$ cat config.mk
export PLATFORM = asap7
export DESIGN_NAME = dmem_arbiter
export DESIGN_NICKNAME = d
export VERILOG_FILES = /design/src/rtl/dmem_pkg.sv /design/src/rtl/dmem_arbiter.sv
export SDC_FILE = /design/constraint.sdc
export NUM_CORES = 1
export LEC_CHECK = 0
export BUFFER_PORTS_ARGS = -buffer_cell BUFx3_ASAP7_75t_R
export CAP_MARGIN = 40
export CORE_AREA = 1.5 1.5 9.2 10.9
export CORNER = WC
export CTS_BUF_LIST = BUFx4_ASAP7_75t_R BUFx8_ASAP7_75t_R
export CTS_CLUSTER_DIAMETER = 25
export CTS_CLUSTER_SIZE = 10
export DETAILED_ROUTE_END_ITERATION = 10
export DIE_AREA = 0 0 10.7 12.4
export PLACE_DENSITY_LB_ADDON = 0.05
export RECOVER_POWER = 50
export SYNTH_ARGS = -nofsm -noshare
export SYNTH_HDL_FRONTEND = slang
export SYNTH_SLANG_ARGS = --single-unit
$ cat constraint.sdc
# times in ps, capacitances in fF
create_clock -name clk -period 310 [get_ports clk]
set_input_delay 62 -clock clk [delete_from_list [all_inputs] [get_ports clk]]
set_output_delay 62 -clock clk [all_outputs]
set_load 1 [all_outputs]
$ cat src/rtl/dmem_pkg.sv
`default_nettype none
// ============================================================================
//  Module      : dmem_pkg
//  Description : Shared definitions for the data-memory arbiter: read-return
//                owner encoding and the default DMA starvation limit.
//  Revision    : 1.0 - initial release
// ============================================================================
package dmem_pkg;

    typedef enum logic [1:0] {
        OWN_NONE    = 2'd0,
        OWN_PIPE_RD = 2'd1,
        OWN_DMA_RD  = 2'd2
    } owner_t;

    localparam int          c_starve_limit_def = 8;
    localparam int          c_cnt_w            = 4;
    localparam logic [3:0]  c_cnt_max          = 4'd15;

endpackage : dmem_pkg
`default_nettype wire

$ cat src/rtl/dmem_arbiter.sv
`default_nettype none
// ============================================================================
//  Module      : dmem_arbiter
//  Description : Single-port data RAM arbiter between the MEM pipeline stage
//                and a DMA/debug loader. Pipeline has priority; optional
//                starvation relief enabled by defining DMEM_ARB_FAIRNESS_EN.
//  Revision    : 1.0 - initial release
// ============================================================================
module dmem_arbiter
    import dmem_pkg::*;
#(
    parameter int STARVE_LIMIT = c_starve_limit_def,
    parameter int AW           = 32
) (
    input  logic          clk,
    input  logic          rst,
    // pipeline MEM stage
    input  logic          p_req,
    input  logic          p_we,
    input  logic [AW-1:0] p_addr,
    input  logic [AW-1:0] p_wdata,
    output logic          p_stall,
    output logic [AW-1:0] p_rdata,
    // DMA / debug loader
    input  logic          d_req,
    input  logic          d_we,
    input  logic [AW-1:0] d_addr,
    input  logic [AW-1:0] d_wdata,
    output logic          d_gnt,
    output logic          d_rvalid,
    output logic [AW-1:0] d_rdata,
    // RAM
    output logic          mem_we,
    output logic [AW-1:0] mem_addr,
    output logic [AW-1:0] mem_wdata,
    input  logic [AW-1:0] mem_rdata
);

    generate
        if (STARVE_LIMIT < 1 || STARVE_LIMIT > 15) begin : g_bad_starve_limit
            $error("dmem_arbiter: STARVE_LIMIT must be within 1..15");
        end
    endgenerate

    logic   w_force;
    logic   w_dma_gnt;
    logic   w_pipe_gnt;
    owner_t r_owner;

`ifdef DMEM_ARB_FAIRNESS_EN
    localparam logic [c_cnt_w-1:0] c_limit = c_cnt_w'(STARVE_LIMIT);

    logic [c_cnt_w-1:0] r_conflict_cnt;

    assign w_force = d_req && (r_conflict_cnt >= c_limit);

    // Counts consecutive cycles the pipeline beat a waiting DMA request.
    always_ff @(posedge clk or posedge rst) begin
        if (rst) begin
            r_conflict_cnt <= '0;
        end else if (w_dma_gnt || !d_req) begin
            r_conflict_cnt <= '0;
        end else if (p_req && (r_conflict_cnt != c_cnt_max)) begin
            r_conflict_cnt <= r_conflict_cnt + 1'b1;
        end
    end
`else
    assign w_force = 1'b0;
`endif

    assign w_dma_gnt  = d_req && (!p_req || w_force);
    assign w_pipe_gnt = p_req && !w_dma_gnt;

    assign p_stall = p_req && w_dma_gnt;
    assign d_gnt   = w_dma_gnt;

    always_comb begin
        mem_we    = 1'b0;
        mem_addr  = p_addr;
        mem_wdata = p_wdata;
        if (w_dma_gnt) begin
            mem_we    = d_we;
            mem_addr  = d_addr;
            mem_wdata = d_wdata;
        end else if (w_pipe_gnt) begin
            mem_we    = p_we;
        end
    end

    // Remembers who issued last cycle's read so the RAM data can be routed.
    always_ff @(posedge clk or posedge rst) begin
        if (rst) begin
            r_owner <= OWN_NONE;
        end else if (w_pipe_gnt && !p_we) begin
            r_owner <= OWN_PIPE_RD;
        end else if (w_dma_gnt && !d_we) begin
            r_owner <= OWN_DMA_RD;
        end else begin
            r_owner <= OWN_NONE;
        end
    end

    assign d_rvalid = (r_owner == OWN_DMA_RD);
    assign d_rdata  = mem_rdata;
    assign p_rdata  = mem_rdata;

endmodule : dmem_arbiter
`default_nettype wire

; After elaboration in Yosys (flattened, before gate mapping)
; Cells that the tools add are included.
[totals]
regBits = 2
latchBits = 0
ramBits = 0
romBits = 0
inputBits = 166
output_inout_bits = 132
word_cells = 17
memories = 0
[classes]
addsub = 0
multipliers = 0
div = 0
magnitude_cmp = 0
n_eq_ne = 1
shifts = 0
mux = 6
n_bitwise = 0
n_reduce_logical = 9
[ops]
columns = operator, count
row1 = 32-bit two-way mux, 2
row2 = 1-bit logical AND, 5
row3 = 1-bit zero test, 4
row4 = 2-bit two-way mux, 2
row5 = "2-bit == test, second input constant", 1
row6 = 1-bit two-way mux, 2

; Logic depth before layout (Yosys ltp)
; Gate-level depths: netlist of run 1.
[depth]
ltp_word = 6
mapped_depth = 5
depth_no_buf = 4

; Worst setup path before layout of run 1
; Ideal clock, no wire load.
[synth_timing]
path_kind = input port to output port
start = in p_req
end = out mem_wdata[21]
arrival_ps = 190.8
required_ps = 248.0
slack_ps = 57.2
stages = 5
n_path_buf = 2
path_cell_list = INVx4 -> BUFx12f -> BUFx12f -> AND3x1 -> AO21x2
[synth_via]
elab_chain_cells = 3
[synth_lines]
columns = element, line
row1 = start: declaration, dmem_arbiter.sv:18  ; input logic p_req,
row2 = 1-bit zero test, dmem_arbiter.sv:71  ; assign w_dma_gnt = d_req && (!p_req || w_force);
row3 = 1-bit logical AND, dmem_arbiter.sv:71
row4 = 32-bit two-way mux, dmem_arbiter.sv:81  ; if (w_dma_gnt) begin
row5 = end: declaration, dmem_arbiter.sv:35  ; output logic [AW-1:0] mem_wdata,
; No other way between the ends.

; Worst setup path in the final report of run 1
[layout_timing]
start = in p_req
end = out mem_we
[layout_via]
elab_chain_cells = 6
[layout_lines]
columns = element, line
row1 = 1-bit zero test, dmem_arbiter.sv:71
row2 = 1-bit logical AND, dmem_arbiter.sv:71
row3 = 1-bit zero test, dmem_arbiter.sv:72  ; assign w_pipe_gnt = p_req && !w_dma_gnt;
row4 = 1-bit logical AND, dmem_arbiter.sv:72
row5 = 1-bit two-way mux, dmem_arbiter.sv:85  ; end else if (w_pipe_gnt) begin
row6 = 1-bit two-way mux *, dmem_arbiter.sv:81
row7 = end: declaration, dmem_arbiter.sv:33  ; output logic mem_we,
; Every way passes the cells marked *; elsewhere a longest branch is shown, timed or not.

==> reports/summary.md, run 1 <==
The number of port buffers is 200. In this run the static leakage power is 499 nW. The die height is 12.4 um, and the critical path data required time is 248 ps. Dividing the detail-routed via count by the number of cells gives 5.89.

The post-detailed-route wirelength per cell is 2.13 um, and the XOR/XNOR share of the synthesized area is 0. Residual overflow from global routing: 0. The critical path launch point type was a primary input. The tools report the number of slew-limit violations in the final report as 0. The tools report the DRC violations left as 0. For the max capacitance violation total, the log shows 0. The share of Yosys cell area claimed by the top area cell type was 0.250. The dominant combinational cell family by area after synthesis is buffers and inverters.

The adder and majority gate portion of the synthesized area is 0, and the sequential share of the synthesized area is 0.0339. Hold repair after CTS inserted 0 buffers. The top cell types in the final layout, fill and taps aside, are BUFx3 (202), AND3x1 (64), AO21x2 (54).

The maximum number of pins on one net before global-route repair came out at 28. The worst setup path is captured at an output port. The tools report the number of violations reported at the end of detailed-routing iteration 0 as 35. Summed over all instances, the cell type with the most area after synthesis is AND3x1.

The synthesized netlist occupies a cell area of 22.4 sq um. Relative to the synthesized area, the layout overhead comes to 59.5%. The logs give 0.318 for the starting density of the core and 298 for the number of top-level pins. At the pin with the least slew margin, the transition time is 63.8 ps.

The longest clock path from root to sink contains 2 buffers. Clock-pin slew was measured on the worst setup and hold paths at 13 ps. Counting the fill cells in the layout gives 437. The number of storage elements in the synthesis netlist works out to 2. Once the clock tree was built, the resizer swapped 0 gates to a different size. The tools report the total chip power as 0.120 mW. The row count came out at 34. From left edge to right edge, the die measures 10.7 um.

Largest register by flop count: r_owner. The data arrival time of the critical path was 245 ps. The global placer's final weighted congestion is 0.545. The logs give 2,521 for the via total after detailed routing and 0 for the final setup violation count.

Standard cell core area: 70.4 sq um. For the achievable frequency, the log shows 3.25 GHz. The tools report the H-tree depth as 1. TritonCTS built the clock tree.

In this run the worst path has a maximum fanout of 7. The final worst-path cycle share was 0.992; the fraction of layout cells with a size suffix above 1 was 0.769. By area the synthesized netlist is led by AND3x1 (25%), AO21x2 (25%), BUFx2 (22%). At the end of the flow, the number of nets in the layout was 528. The logs give 2 for the clock sink total and 0 for the final antenna-violating net count. Number of failing hold endpoints at the final stage: 0. Unique cell type count in the Yosys netlist: 17. The routed design has 912 um of wire. The warning count from the yosys run was 1; the fraction of the mapped netlist area in simple logic gates was 0.269. The worst-case IR drop observed on VDD is 0.819 mV. The global-route usage over all layers is 0.0763, and the detailed-router iteration count before antenna repair is 2. Power density over the cells: 3370 mW/mm^2. The post-synthesis compound-gate area fraction is 0.292. The post-layout instance count excluding filler cells was 428. The total clock buffers created by CTS is 3, and the placed wire-length estimate after detailed placement is 792 um.

Setup repair after global routing could not meet its margin everywhere. The first global-routing pass estimated 1270 um of wire. The root buffer cell is BUFx4. The critical path class was in2out. In the final timing run, aggregate negative setup slack is 0 ps.

The commonest non-fill, non-tap cell in the layout was BUFx3. The run gives 423 as the cell count after placement. The average cell area after synthesis came out at 0.0985 sq um.

The diode insertion count for antenna repair came out at 0. The floorplan step defined a die boundary enclosing 133 sq um. The smallest clock period supported by the final layout is computed as 307 ps. The number of global-route vias before repair came out at 2,501. The run finished with clean final reports. In the final layout, the registers with the most flip-flops are r_owner (2). The post-synthesis cell count was 227.

The number of setup buffers added after CTS is 0. The flip-flop count of the largest register after layout was 2; the relative max-transition margin was 0.801. Class of the most critical hold timing path: in2async.
[worst max path at each step]
stage / from / slack [ps] / depth (start not counted) / to
2_1_floorplan: p_req / 57 / 5 / mem_wdata[21]
3_3_place_gp: p_req / 1 / 6 / mem_wdata[4]
3_5_place_dp: d_req / 1 / 5 / mem_wdata[22]
4_1_cts: d_req / 1 / 5 / mem_wdata[25]
5_1_grt: p_req / -6 / 7 / mem_we
6_report: p_req / 3 / 7 / mem_we
[synthesized netlist by cell type, drive strengths merged]
library cell / instances
AND2: 1
AND3: 64
AO21: 64
AO22: 1
BUF: 86
DFFASRHQN: 2
INV: 4
NAND2: 1
NOR2: 2
TIEHI: 1
TIELO: 1
[layout make-up]
class / count / area [sq um] / area share
Multi-Input combinational cell: 133 / 12.5 / 0.352
Tie cell: 3 / 0.131 / 0.00368
Timing Repair Buffer: 215 / 19.6 / 0.551
Inverter: 4 / 0.306 / 0.00859
Clock buffer: 3 / 0.306 / 0.00859
Sequential cell: 2 / 0.758 / 0.0213
Tap cell: 68 / 1.98 / 0.0556
[where the power goes]
part / internal (mW) / switching, mW
clock: 0.0134 / 0.00323
sequential: 0.00429 / 0.0000642
combinational: 0.0677 / 0.0308
[through the flow]
| stage | hold slack (ps) | utilization | instance area, sq um | setup slack (ps) |
|---|---|---|---|---|
| final | 4.22 | 0.506 | 35.6 | 2.58 |
| after global routing | 4.17 | 0.506 | 35.6 | -6.15 |
| after CTS | 1.69 | 0.498 | 35.1 | 0.989 |
| after detailed placement | 67.7 | 0.494 | 34.8 | 1.13 |
| after global placement | 67.5 | 0.494 | 34.8 | 1.25 |
| after floorplan | 42.8 | - | 22.4 | 57.2 |
[logic make-up (layout without fill, tap and decap cells)]
kind of cell	after synthesis	after routing
buf+inv	90	222
simple gates	68	68
compound gates	65	65
other cells	2	3
flops	2	2
[worst max-delay path, stage by stage]
cell,delay (ps)
BUFx12f,19
INVx8,11
NAND2x2,37
BUFx3,40
INVx3,10
AO22x2,37
BUFx3,28
[per-layer routing]
| layer | vias up | track usage | wire, um |
|---|---|---|---|
| M5 | 41 | 0.0760 | 161 |
| M6 | 0 | 0.00867 | 8 |
| M7 | - | 0 | 0 |
| M1 | 982 | - | - |
| M3 | 243 | 0.107 | 292 |
| M4 | 166 | 0.0744 | 187 |
| M2 | 1089 | 0.127 | 261 |
Power figures use the tool's default switching activity.
==> run 2: changes to the inputs <==
Settings changed: ABC_AREA from default to 1, CAP_MARGIN 40 to 20, CORE_AREA 1.5 1.5 9.2 10.9 to 1.5 1.5 9.9 11.8, DIE_AREA 0 0 10.7 12.4 to 0 0 11.4 13.3, TNS_END_PERCENT from default to 10.
==> run 2 against run 1 <==
  * The run now ends with setup timing unresolved
  * Final area rose by 41%
  * Clock-buffer cell count unchanged
  * Combinational power increased by 29%
  * Sequential power hardly changed
  * Sequential cell count did not move
  * Fmax fell by 1.3%
  * Worst setup slack worse by 4.0 ps
  * Synthesized cell count is 32% higher
  * Critical path type unchanged
==> reports/summary.md, run 2 <==
The run finished, with violations left. The final reports fail on setup timing. The final setup violation count is 2, and the final worst-path cycle share is 1.00.

In this run the static leakage power is 555 nW. Counting along the longest clock path gives a buffer depth of 2. The via total after detailed routing was 3,161. The number of failing hold endpoints at the final stage was 0; the standard cell core area was 83.6 sq um.

In this run the cell area measured after placement is 48.7 sq um. Entering global routing, the biggest net connects 32 pins. At the pin with the least slew margin, the transition time is 69.8 ps. The logs give 3,081 for the number of global-route vias before repair and 0.029 for the share of power burned in registers. The synthesized netlist contains 17 unique library cells.

For the relative contribution of the clock network to total power, the log shows 0.111. Setup repair after global routing could not meet its margin everywhere. The cell with the most instances after synthesis was BUFx2. After global routing the overflow that remains totals 0. The diode insertion count for antenna repair was 0. The floorplan has 37 rows.

For the number of slew-limit violations in the final report, the log shows 0. Root buffer cell: BUFx4. For the relative max-transition margin, the log shows 0.782. H-tree depth: 1. The vias per cell is 6.09, and the global-route usage over all layers is 0.0815. In the routed design, unresolved DRC markers number 0. The highest ir drop seen on vdd is 0.568 mV, and the warning count from the yosys run is 1. Worst slack at placement: -17.9 ps. Summing all multi-input logic gate instances after layout gives 23.9 sq um.

The net switching share of the total power is 0.398. Including well taps, the total number of placed cells is 514. In the layout the commonest cells are BUFx3 (200), NAND2x1 (66), OAI21x1 (64), NAND3x1 (64), BUFx6f (17). Buffers added to address setup during post-CTS repair amount to 0. Net switching component of the power: 0.0595 mW. Counting instances in the post-synthesis netlist gives the leading cell types as BUFx2 (68), NAND2x1 (66), NAND3x1 (64), OAI21x1 (64), BUFx3 (14).

The top fanout value on the critical path was 11. The post-layout instance area was 50.2 sq um; the post-synthesis cell count was 300. The run gives 2 as the clock sink total. The number of top-level pins is 298. For the total detailed-routing wirelength, the log shows 1070 um. TritonCTS built the clock tree. The proportion of synthesized flip-flops having asynchronous set or reset was 1.00; the final core utilization was 0.600. The finished layout holds 519 standard cells, fillers aside. The tools report the starting density of the core as 0.404.

At the end of routability-driven placement, the weighted congestion stood at 0.538. The floorplan step set the die width to 11.4 um. The detailed router finished its first iteration with 55 violations. The number of port buffers came out at 200. The worst setup path is captured at an output port. In the final layout, flip-flops and latches occupy 0.758 sq um.

The final layout contains 613 nets. The clock-pin slew reported for the worst setup and hold paths after clock tree synthesis was 13 ps. The first global-routing pass estimated 1620 um of wire. Worst path setup slack after routing: -1.43 ps. Total of fill cells in the finished design: 519. The run gives 0.149 mW as the total chip power.

The run gives 3.21 GHz as the achievable frequency. Ranked by total cell area, the synthesized netlist is headed by NAND3x1 (30%), OAI21x1 (22%), NAND2x1 (17%). After legalization and detailed placement, the total HPWL measured 913 um.

The fraction of layout cells with a size suffix above 1 was 0.539. The run gives 3 as the total clock buffers created by CTS. Dominant register cell in the synthesized netlist: DFFASRHQNx1. For the worst setup path, the data arrival time is 249 ps. The worst hold path belongs to the class in2async. Critical path class: in2out.

The die height is 13.3 um, and the flip-flop count of the largest register after layout is 2. The area added between synthesis and finish came out at 48.5%. The register with the most flip-flops in the final layout is r_owner. The minimum period implied by the final worst setup slack is 311 ps, and the critical path data required time is 248 ps. The commonest non-fill, non-tap cell in the layout is BUFx3. Max-cap violations in this run came to 0. The share of Yosys cell area claimed by the top area cell type was 0.304.

After detailed routing, the average wire length per cell comes to 2.05 um. The floorplan step defined a die boundary enclosing 152 sq um. STA classifies the critical path startpoint as a primary input.

The internal portion of the total power is 0.0894 mW. The number of storage elements in the synthesis netlist came out at 2. The mapped netlist covers 33.8 sq um. The final antenna-violating net count came out at 0. The largest registers in the layout are r_owner (2). The cell type with the highest aggregate area in the netlist was NAND3x1. The power density over the cells came out at 2980 mW/mm^2.

The combinational share of power is 0.860. The tools report the sequential share of the synthesized area as 0.0225. The average cell area after synthesis is 0.113 sq um. The pre-antenna-repair detailed-routing pass consisted of 3 iterations.
==> run 2: final cells by class <==
cell class | count | area share
tap | 74 | 0.0430
tie | 3 | 0.00262
clock buffer | 3 | 0.00610
multi-input combinational | 198 | 0.477
timing repair buffer | 234 | 0.449
inverter | 5 | 0.00698
sequential | 2 | 0.0151
==> run 2: final timing paths <==
check / cells past startpoint / endpoint / startpoint / slack [ps]
worst max-delay path: 6 / mem_addr[26] / p_req / -1
worst min-delay path: 2 / r_owner[1] / rst / 5
max in group asynchronous: 2 / r_owner[1] / rst / 292
min in group clk: 2 / r_owner[1] / d_we / 14
==> run 2: cells by family (layout without fill, tap and decap cells) <==
logic type      after synthesis  count (layout)  share of synthesized area
flops                         2               2                     0.0225
compound gates               65              65                      0.225
other cells                   2               3                    0.00259
buf+inv                      98             242                      0.266
simple gates                133             133                      0.484
==> run 2: power groups by stage <==
stage / Clock, mW / Combinational [mW] / Sequential [mW]
finish: 0.0166 / 0.128 / 0.00438
global route: 0.0172 / 0.135 / 0.00439
floorplan: 0 / 0.0738 / 0.00444
detailed placement: 0 / 0.126 / 0.00444
global placement: 0 / 0.125 / 0.00444
CTS: 0.0168 / 0.130 / 0.00438
==> run 2: critical path, stage by stage <==
cell	delay (ps)
BUFx4	42
INVx5	25
BUFx6f	45
NAND3x1	23
NAND2x1	19
BUFx3	27
==> run 2: routing by layer <==
| layer | global-route usage | routed length [um] | up-vias |
|---|---|---|---|
| M3 | 0.127 | 384 | 262 |
| M5 | 0.0576 | 142 | 23 |
| M4 | 0.0605 | 170 | 183 |
| M2 | 0.161 | 363 | 1477 |
| M7 | 0 | 0 | - |
| M6 | 0.00400 | 5 | 0 |
| M1 | - | - | 1216 |
==> run 2: per-stage QoR <==
step	hold slack [ps]	TNS, ps
6_report	4.94	-1.88
4_1_cts	2.44	-4.17
2_1_floorplan	42.8	0
5_1_grt	5.45	-167
3_3_place_gp	67.2	-528
3_5_place_dp	67.4	-654
==> run 2: repair_timing <==
action / in CTS / in global routing
hold buffers: 0 / 0
endpoints found under the setup margin: 65 / 65
gates cloned: 2 / 0
resized for setup: 14 / 3
